`src/rtl/mac_seq_pkg.sv`:
```
// Shared types and widths for the MAC job sequencer.
package mac_seq_pkg;
  localparam int OP_W  = 8;
  localparam int ACC_W = 17;

  typedef enum logic [2:0] {
    IDLE  = 3'd0,
    CLR   = 3'd1,
    RUN   = 3'd2,
    DRAIN = 3'd3,
    DONE  = 3'd4
  } mac_state_e;
endpackage

```
`src/rtl/mac_term_counter.sv`:
```
// Loadable down-counter tracking the remaining terms of a job; holds at zero.
module mac_term_counter #(
  parameter int LEN_W = 4
) (
  input  logic             clk_i,
  input  logic             reset_i,
  input  logic             load_i,
  input  logic [LEN_W-1:0] len_i,
  input  logic             dec_i,
  output logic             last_o,
  output logic             zero_o
);
  logic [LEN_W-1:0] cnt_q, cnt_d;

  always_comb begin
    cnt_d = cnt_q;
    if (load_i)
      cnt_d = len_i;
    else if (dec_i && !zero_o)
      cnt_d = cnt_q - LEN_W'(1);
  end

  always_ff @(posedge clk_i) begin
    if (reset_i) cnt_q <= '0;
    else         cnt_q <= cnt_d;
  end

  assign zero_o = (cnt_q == '0);
  assign last_o = (cnt_q == LEN_W'(1));
endmodule

```
`src/rtl/mac_job_sequencer.sv`:
```
// Drives a shared 8x8 multiply / 17-bit accumulate datapath through length-N jobs.
// Optional RUN stall timeout is enabled by defining MAC_TIMEOUT_EN.
module mac_job_sequencer
  import mac_seq_pkg::*;
#(
  parameter int LEN_W = 4
`ifdef MAC_TIMEOUT_EN
  , parameter int TIMEOUT = 64
`endif
) (
  input  logic             clk_i,
  input  logic             reset_i,
  input  logic             cmd_valid_i,
  output logic             cmd_ready_o,
  input  logic [LEN_W-1:0] cmd_len_i,
  input  logic             op_valid_i,
  output logic             op_ready_o,
  input  logic [OP_W-1:0]  op_a_i,
  input  logic [OP_W-1:0]  op_b_i,
  output logic             mac_clr_o,
  output logic             mac_en_o,
  output logic [OP_W-1:0]  mac_a_o,
  output logic [OP_W-1:0]  mac_b_o,
  input  logic [ACC_W-1:0] mac_result_i,
  output logic             res_valid_o,
  input  logic             res_ready_i,
  output logic [ACC_W-1:0] res_data_o,
  output logic             res_ovf_o,
  output logic             res_abort_o
);
  localparam logic [2:0] S_IDLE  = IDLE;
  localparam logic [2:0] S_CLR   = CLR;
  localparam logic [2:0] S_RUN   = RUN;
  localparam logic [2:0] S_DRAIN = DRAIN;
  localparam logic [2:0] S_DONE  = DONE;

  logic [2:0]       state_q, state_d;
  logic             ovf_q, ovf_d;
  logic [ACC_W-1:0] res_data_q, res_data_d;
  logic             load, last, zero;
  logic             cmd_hs;

  assign cmd_ready_o = (state_q == S_IDLE);
  assign cmd_hs      = cmd_valid_i && cmd_ready_o;
  assign op_ready_o  = (state_q == S_RUN) && !zero;
  assign mac_en_o    = op_valid_i && op_ready_o;
  assign mac_clr_o   = (state_q == S_CLR);
  assign mac_a_o     = op_a_i;
  assign mac_b_o     = op_b_i;
  assign res_valid_o = (state_q == S_DONE);
  assign res_data_o  = res_data_q;
  assign res_ovf_o   = ovf_q;
  assign load        = cmd_hs;

  mac_term_counter #(.LEN_W(LEN_W)) u_cnt (
    .clk_i   (clk_i),
    .reset_i (reset_i),
    .load_i  (load),
    .len_i   (cmd_len_i),
    .dec_i   (mac_en_o),
    .last_o  (last),
    .zero_o  (zero)
  );

`ifdef MAC_TIMEOUT_EN
  localparam int STALL_W = $clog2(TIMEOUT + 1);
  logic [STALL_W-1:0] stall_q, stall_d;
  logic               abort_q, abort_d;
  logic               stall_hit;

  // A mac_en cycle always restarts the count, so the abort sees a settled sum.
  assign stall_hit = (state_q == S_RUN) && !mac_en_o &&
                     (stall_q == STALL_W'(TIMEOUT - 1));

  always_comb begin
    stall_d = '0;
    if (state_q == S_RUN && !mac_en_o) stall_d = stall_q + STALL_W'(1);
  end

  always_ff @(posedge clk_i) begin
    if (reset_i) begin
      stall_q <= '0;
      abort_q <= 1'b0;
    end else begin
      stall_q <= stall_d;
      abort_q <= abort_d;
    end
  end

  assign res_abort_o = abort_q;
`else
  assign res_abort_o = 1'b0;
`endif

  always_comb begin
    state_d    = state_q;
    ovf_d      = ovf_q;
    res_data_d = res_data_q;
`ifdef MAC_TIMEOUT_EN
    abort_d    = abort_q;
`endif
    case (state_q)
      S_IDLE: if (cmd_hs) begin
        state_d = S_CLR;
        ovf_d   = 1'b0;
`ifdef MAC_TIMEOUT_EN
        abort_d = 1'b0;
`endif
      end
      S_CLR: state_d = zero ? S_DRAIN : S_RUN;
      S_RUN: begin
        ovf_d = ovf_q | mac_result_i[ACC_W-1];
        if (mac_en_o && last) state_d = S_DRAIN;
`ifdef MAC_TIMEOUT_EN
        else if (stall_hit) begin
          state_d    = S_DONE;
          abort_d    = 1'b1;
          res_data_d = mac_result_i;
        end
`endif
      end
      S_DRAIN: begin
        // Last mac_en landed last cycle, so the datapath sum is final here.
        ovf_d      = ovf_q | mac_result_i[ACC_W-1];
        res_data_d = mac_result_i;
        state_d    = S_DONE;
      end
      S_DONE: if (res_ready_i) state_d = S_IDLE;
      default: state_d = S_IDLE;
    endcase
  end

  always_ff @(posedge clk_i) begin
    if (reset_i) begin
      state_q    <= S_IDLE;
      ovf_q      <= 1'b0;
      res_data_q <= '0;
    end else begin
      state_q    <= state_d;
      ovf_q      <= ovf_d;
      res_data_q <= res_data_d;
    end
  end
endmodule

```
`config.mk`:
```
export PLATFORM = ihp-sg13g2
export DESIGN_NAME = mac_job_sequencer
export DESIGN_NICKNAME = d
export VERILOG_FILES = /design/src/rtl/mac_seq_pkg.sv /design/src/rtl/mac_term_counter.sv /design/src/rtl/mac_job_sequencer.sv
export SDC_FILE = /design/constraint.sdc
export NUM_CORES = 1
export LEC_CHECK = 0
export ABC_AREA = 1
export BUFFER_PORTS_ARGS = -buffer_cell sg13g2_buf_2
export CAP_MARGIN = 20
export CELL_PAD_IN_SITES_DETAIL_PLACEMENT = 0
export CELL_PAD_IN_SITES_GLOBAL_PLACEMENT = 1
export CORE_MARGIN = 25
export CORE_UTILIZATION = 33
export CTS_CLUSTER_DIAMETER = 200
export DETAILED_ROUTE_END_ITERATION = 7
export PLACE_DENSITY = 0.88
export SYNTH_ARGS = -nofsm -noshare
export SYNTH_HDL_FRONTEND = slang
export SYNTH_HIERARCHICAL = 1
export SYNTH_SLANG_ARGS = --single-unit
```
`constraint.sdc`:
```
create_clock -name clk_i -period 1.3 [get_ports clk_i]
set_input_delay 0.26 -clock clk_i [delete_from_list [all_inputs] [get_ports clk_i]]
set_output_delay 0.26 -clock clk_i [all_outputs]
set_load 0.01 [all_outputs]
```
# Word-level counts from Yosys, hierarchy flattened
# Index checks and enable logic that the tools add are counted.
# totals
register_bits	25
inputBits	42
# op_classes
add_sub_neg	1
eq_ne	8
mux	9
n_bitwise	1
n_reduce_logical	13
# op_table
operator	n
3-bit case mux with 5 select lines	1
3-bit two-way mux	3
4-bit two-way mux	2
3-bit by 2-bit equality test with 1-bit output (second input constant)	2
2-bit by 1-bit != test with 1-bit output (second input constant)	3
1-bit logical AND	5
4-bit by 1-bit equality test with 1-bit output (second input constant)	1
4-bit logical NOT	1
2-bit nonzero test	2
4-bit by 1-bit subtractor with 4-bit output (second input constant)	1
3-bit by 1-bit equality test with 1-bit output (second input constant)	1
3-bit equality test (second input constant)	1
3-bit logical NOT	1
3-bit AND reduction	1
1-bit two-way mux	2
1-bit case mux with 2 select lines	1
2-bit AND reduction	1
2-bit OR reduction	1
1-bit logical NOT	1
1-bit bitwise OR	1

# Logic depth before layout (Yosys ltp)
# Gate-level depths: netlist (run 1).
# logic_depth
ltp_word	7
mapped_depth	10
ltp_nobuf	10

# By module
# Netlist (run 1), hierarchy kept.
# by_module_without_submodules
mod	n_inst	cells_each	area_each_um2
mac_job_sequencer	1	127	1981.3
mac_term_counter	1	37	504.4

# Least setup slack after synthesis (run 1)
# Ideal clock, no wire load.
# synth_path
kind	reg2reg
startpoint	register state_q[1]
endpoint	register u_cnt.cnt_q[2]
setup_ps	120
arrival_time_ps	991
t_required_ps	1180
path_slack_ps	189
path_stages_with_launch	10
path_buffers	0
synth_period_minus_slack_ps	1111
cell_sequence	dfrbpq_1 -> inv_2 -> nor3_2 -> inv_1 -> nor2_1 -> and2_1 -> nand3_1 -> nor2_2 -> nor2b_2 -> a21oi_2
# synth_via
elab_chain_cells	5
word_cells_on_any_way	8
classes_between	eq/ne: 1; mux: 1; reduce/logical: 6
# synth_rtl
item	line	text
start: declaration	mac_job_sequencer.sv:37	logic [2:0] state_q, state_d;
start signal: assignment	mac_job_sequencer.sv:139	state_q <= state_d;
3-bit by 2-bit equality test with 1-bit output	mac_job_sequencer.sv:45	assign op_ready_o = (state_q == S_RUN) && !zero;
1-bit logical AND	mac_job_sequencer.sv:45	
net op_ready_o	mac_job_sequencer.sv:17	output logic op_ready_o,
1-bit logical AND	mac_job_sequencer.sv:46	assign mac_en_o = op_valid_i && op_ready_o;
net mac_en_o	mac_job_sequencer.sv:21	output logic mac_en_o,
1-bit logical AND	mac_term_counter.sv:19	else if (dec_i && !zero_o)
2-bit nonzero test (no line)	-	
end signal: assignment	mac_term_counter.sv:25	else cnt_q <= cnt_d;
end: declaration	mac_term_counter.sv:13	logic [LEN_W-1:0] cnt_q, cnt_d;
# The timed path passes the listed nets, and every way through them passes these cells.
# A chain may end at the register's enable or synchronous reset.

# Worst setup path after layout (run 1)
# layout_path
startpoint	register state_q[1]
endpoint	output mac_en_o
# layout_via
elab_chain_cells	3
# layout_rtl
item	line
3-bit by 2-bit equality test with 1-bit output	mac_job_sequencer.sv:45
1-bit logical AND	mac_job_sequencer.sv:45
1-bit logical AND	mac_job_sequencer.sv:46
end: declaration	mac_job_sequencer.sv:21
# Every way passes these cells.

==> results.py, run 1 <==
metrics = {
    "power": {
        "power.total_mw": 1.90,
        "swShare_pct": 22.5,
        "p_int_mw": 1.47,
        "p_per_area_nw_per_um2": 633,
        "leakage_nw": 267,
        "power_frac_clock_pct": 16.9,
        "seq_power_share_pct": 63.8,
        "ir_drop_v": 0.00457,
        "p_sw_mw": 0.428,
        "p_comb_share_pct": 19.3,
    },
    "sta": {
        "period_minus_slack_ps": 1190,
        "fin_worst_skew_ps": 4.96,
        "drv_fanout": 0,
        "worst_slew_pin_slew_ps": 229,
        "hold_ws_ps": 225,
        "rsz0062_at_grt": "no",
        "maxSlewHeadroom_pct": 90.9,
        "fin_setup_tns_ps": 0,
        "finalSetupViolCount": 0,
        "drv_slew": 0,
        "hold_violations": 0,
        "fmaxAchievable_ghz": 0.838,
        "min_period_over_period_pct": 91.8,
    },
    "cells_and_area": {
        "antenna_cells": 0,
        "final_util_pct": 42.0,
        "instances_no_fill": 234,
        "drive_gt1_share_pct": 29.9,
        "fillers": 476,
        "syn2layout_area_growth_pct": 20.7,
        "final_common_cell": "buf_2",
        "layout_common_cells": "buf_2 (48), inv_1 (30), tiehi (25), a21oi_1 (24), dfrbpq_1 (24)",
        "nets": 275,
    },
    "floorplan": {
        "die_h_um": 137,
        "initial_core_util_pct": 34.8,
        "coreArea_um2": 7150,
        "die_w_um": 137,
        "rows": 22,
        "taps": 0,
        "dieArea_um2": 18700,
        "ioPinCount": 82,
    },
    "clock_tree": {
        "cts_max_level": 2,
        "cts-root-buf": "buf_4",
        "cts.sinks": 25,
        "clock_path_buffers": 2,
        "clk_pin_slew_ps": 50,
        "cts_hold_buffers": 0,
        "clock_latency_ps": 190,
        "cts_made_buffers": 5,
        "cts_tree": "done",
    },
    "logic_synthesis": {
        "ys_top_cells_by_area": "dfrbpq_1 (49%), a21oi_1 (8.8%), o21ai_1 (7.7%)",
        "synth-seq-area-share_pct": 49.3,
        "yosys_warnings": 4,
        "postSynthCellCount": 164,
        "synth_largest_area_cell": "dfrbpq_1",
        "synth.top_cell.area_share_pct": 49.3,
        "synth_cell_types": 27,
        "syn_area_per_cell_um2": 15.2,
        "syn_area_um2": 2490,
        "ys_ff_latch": 25,
    },
    "global_route": {
        "grt.overflow.total": 0,
        "grt_max_degree": 9,
        "track_usage_pct": 3.61,
        "grt_pass1_vias": 1126,
        "grt_pass1_wl_um": 7160,
        "antenna_found_initial": 0,
    },
    "flow_run": {
        "cap_violations": 0,
    },
    "worst_setup_path": {
        "path_class": "reg -> out",
        "critPathCaptureType": "output port",
        "cp-start-kind": "flip-flop",
        "critPathMaxFanout": 6,
        "critPathRequiredTime_ps": 1040,
        "crit_arrival_ps": 930,
    },
    "worst_hold_path": {
        "hold_class": "in -> reg",
    },
    "placed_design": {
        "port_buffers": 48,
        "dp.cells": 221,
        "place.gp.congestion": 0.485,
        "dp_hpwl_um": 4110,
    },
    "detailed_routing": {
        "drc_errors": 0,
        "drtIter0Drc": 54,
        "wirelength_um": 5010,
        "vias": 1119,
        "routed_via_density": 4.78,
        "wire_per_inst_um": 21.4,
        "antenna_left": 0,
        "firstDrtPassIters": 4,
    },
    "run_status": {
        "status": "completed",
    },
}
==> Yosys cell counts, drive strengths merged <==
library cell and n:
buf 22, nand3 4, nand4 2, nor4 1, and2 1, a21oi 25, and3 2, o21ai 21
nor3 3, nor2 10, inv 32, xnor2 2, nand2 8, tiehi 2, tielo 1, nor2b 3
dfrbpq 25
==> logic make-up after synthesis <==
kind of cell / Yosys count / share of synthesized area [%]
buffers and inverters: 54 / 18.6
AOI/OAI and AO/OA: 46 / 17.0
and+or+nand+nor: 34 / 13.1
DFF: 25 / 49.3
other: 3 / 0.876
xor gates and xnor gates: 2 / 1.17
==> flip-flops by register name, summed over array words and instances, names as in the netlist <==
signal       flops
res_ovf_o        1
state_q          3
u_cnt/cnt_q      4
res_data_o      17
==> layer usage <==
metal	GRT usage (%)	vias up	part of all wire [%]	routed length (um)
Metal2	8.91	471	56	2800
Metal5	0	-	0	0
Metal3	5.87	8	44	2200
Metal1	-	640	-	-
Metal4	0	0	0.34	17
==> critical path, cell delays in order (launching register included) <==
cell	delay, ps
dfrbpq_2	220
inv_2	50
nor3_2	110
inv_1	70
nor2_1	80
and2_2	130
buf_2	90
==> path summary, 6_finish.rpt <==
kind / startpoint / endpoint / slack, ps / depth (start not counted)
max: state_q[1] / mac_en_o / 110 / 6
min: mac_result_i[9] / res_data_o[9] / 220 / 3
max reg2reg: state_q[1] / u_cnt/cnt_q[1] / 150 / 9
min reg2reg: res_ovf_o / res_ovf_o / 290 / 2
==> area by class of cell <==
cell class,count,area (um2),share of cell area (%)
tie,26,189,6.29
timing repair buffer,61,530,17.7
clock inverter,3,16.3,0.544
clock buffer,5,72.6,2.42
multi-input combinational,82,778,26.0
sequential,25,1230,40.9
inverter,32,187,6.23
==> power groups by stage <==
stage / Combinational, mW / Clock [mW] / Sequential (mW)
floorplan: 0.257 / 0 / 1.23
global placement: 0.357 / 0 / 1.22
detailed placement: 0.360 / 0 / 1.23
CTS: 0.361 / 0.339 / 1.21
global route: 0.419 / 0.365 / 1.22
finish: 0.367 / 0.321 / 1.21
==> per-stage QoR <==
step | cell area [um2] | setup WS [ps]
3_5_place_dp | 2870 | 180
2_1_floorplan | 2650 | 189
6_report | 3000 | 106
4_1_cts | 2960 | 32.0
3_3_place_gp | 2870 | 214
5_1_grt | 3000 | 21.5
==> timing repair <==
action                                  CTS  global route
setup buffers                             0             5
gates resized for setup                   0             2
endpoints found under the setup margin    0             1
Note: power is estimated with default switching activity, not from simulation.
==> run 2, diff against run 1 <==
Settings changed: CORE_UTILIZATION 33 to 31, MAX_ROUTING_LAYER set to Metal4, PLACE_DENSITY 0.88 to 0.87.
Clock period 1.3 ns to 1 ns, I/O delays scaled along.
==> run 2 against run 1 <==
- the run now ends with negative setup slack unresolved
- combinational power is 100% higher
- via count is 14% higher
- total power is 44% higher
- wire length is 11% higher
- sequential power is 29% higher
- register-to-register slack worse by 180 ps
- worst setup slack worse by 170 ps
- non-clock buffer count is 35 higher
- clock skew hardly changed
- final cell count is 15% higher
- first-iteration DRC count stayed put
- critical endpoint unchanged
- largest power group unchanged
==> results.py, run 2 (same netlist as run 1, synthesis figures left out) <==
metrics = {
    "sta": {
        "worst_slew_pin_slew_ps": 159,
        "fin_ws_ps": -64.2,
        "hold_violations": 0,
        "maxSlewHeadroom_pct": 93.7,
        "period_minus_slack_ps": 1060,
        "fin_setup_tns_ps": -124,
        "drv_slew": 0,
        "drv_fanout": 0,
        "fmaxAchievable_ghz": 0.940,
        "rsz0062_at_grt": "yes",
        "min_period_over_period_pct": 106,
        "fin_worst_skew_ps": 4.90,
        "finalSetupViolCount": 4,
    },
    "detailed_routing": {
        "drt-metal2-wl_um": 3350,
        "drtIter0Drc": 54,
        "dr_wl_metal4_um": 59,
        "vias": 1271,
        "wire_per_inst_um": 20.6,
        "drc_errors": 0,
        "firstDrtPassIters": 4,
        "routed_via_density": 4.72,
        "metal3_length_um": 2130,
        "wirelength_um": 5550,
        "antenna_left": 0,
    },
    "worst_setup_path": {
        "critPathRequiredTime_ps": 800,
        "path_delay_family": "simple AND/OR/NAND/NOR gates",
        "path_class": "reg -> out",
        "crit_arrival_ps": 860,
        "cp_slowest_cell": "dfrbpq_2",
        "critPathMaxFanout": 4,
        "crit_chain": "nor3_2 > inv_2 > nor2_2 > and2_2 > buf_2",
        "r2r_start": "state_q[2]",
        "crit_buf_inv": 2,
        "critPathCaptureType": "output port",
        "max_stage_delay_ps": 210,
        "cp-start-kind": "flip-flop",
        "critPathLaunch": "state_q[2]",
    },
    "power": {
        "p_per_area_nw_per_um2": 779,
        "leakage_nw": 283,
        "p_int_mw": 2.09,
        "p_comb_share_pct": 27.4,
        "swShare_pct": 23.5,
        "power_frac_clock_pct": 15.5,
        "seq_power_share_pct": 57.0,
        "p_sw_mw": 0.642,
        "ir_drop_v": 0.00357,
    },
    "floorplan": {
        "initial_core_util_pct": 32.2,
        "dieArea_um2": 19500,
        "die_w_um": 140,
        "die_h_um": 140,
        "taps": 0,
        "rows": 23,
        "ioPinCount": 82,
        "coreArea_um2": 7720,
    },
    "flow_run": {
        "cap_violations": 0,
    },
    "cells_and_area": {
        "post-route-cell-area_um2": 3510,
        "syn2layout_area_growth_pct": 41.0,
        "antenna_cells": 0,
        "largest_reg_flops": 17,
        "layout_common_cells": "buf_2 (52), buf_1 (36), inv_1 (28), tiehi (25), a21oi_1 (23)",
        "fillers": 489,
        "final_common_cell": "buf_2",
        "nets": 310,
        "drive_gt1_share_pct": 35.3,
        "register_area_um2": 1230,
        "multi_input_area_um2": 820,
    },
    "global_route": {
        "grt_util_metal2_pct": 10.2,
        "use_metal4_pct": 0.0234,
        "track_usage_pct": 5.40,
        "grt.overflow.total": 0,
        "grt_pass1_wl_um": 8340,
        "antenna_found_initial": 0,
        "use_metal3_pct": 5.83,
        "grt_max_degree": 9,
        "top_usage_layer": "Metal2",
        "grt_pass1_vias": 1303,
    },
    "placed_design": {
        "place_ws_ps": -20.1,
        "port_buffers": 48,
        "place.gp.congestion": 0.622,
        "dp_hpwl_um": 4380,
        "place_area_um2": 3000,
    },
    "clock_tree": {
        "cts_tree": "done",
        "cts-root-buf": "buf_4",
        "cts_max_level": 2,
        "clock_path_buffers": 2,
        "clk_pin_slew_ps": 50,
        "cts.sinks": 25,
        "clock_latency_ps": 190,
        "cts_made_buffers": 5,
    },
    "worst_hold_path": {
        "hold_class": "in -> reg",
        "worstHoldStart": "reset_i",
    },
    "run_status": {
        "status": "complete, but fails checks",
        "violations": "negative setup slack",
    },
}
## run 2: area by class of cell
cell class,instances,area share (%)
flip-flops and latches,25,35.1
repair buffers,96,28.2
multi-input cells,82,23.4
inverters,32,5.43
tie cells,26,5.38
clock buffers,5,2.07
clock inverters,3,0.466
## run 2: layer usage
metal	up-vias	part of all wire, %
Metal4	0	1.1
Metal5	-	0
Metal2	537	60
Metal3	22	38
Metal1	712	-
## run 2: through the flow
step	power [mW]	util [%]	hold WS (ps)	std cells
final	2.73	45.4	157	269
after global routing	2.88	45.4	147	269
after CTS	2.61	41.7	148	258
after detailed placement	2.12	38.9	282	236
after global placement	2.11	38.9	279	236
after floorplan	1.94	-	250	187
## run 2: final timing paths
kind                    end  slack [ps]  depth (start not counted)
max                mac_en_o         -60                          5
min          u_cnt/cnt_q[2]         160                          2
max reg2reg  u_cnt/cnt_q[2]         -30                          8
min reg2reg       res_ovf_o         290                          2
## run 2: power by group through the flow
stage	Sequential (mW)	Combinational (mW)	Clock, mW
final	1.56	0.749	0.424
after global placement	1.57	0.535	0
after global routing	1.56	0.833	0.488
after detailed placement	1.58	0.544	0
after CTS	1.56	0.608	0.449
after floorplan	1.60	0.338	0
## run 2: repair_timing
item                                    4_1_cts  5_1_grt
resized for setup                             7       23
pin swaps                                     3        9
gates cloned                                  0        0
endpoints found under the setup margin        4       24
hold buffers                                  0        0
setup buffers                                14       16
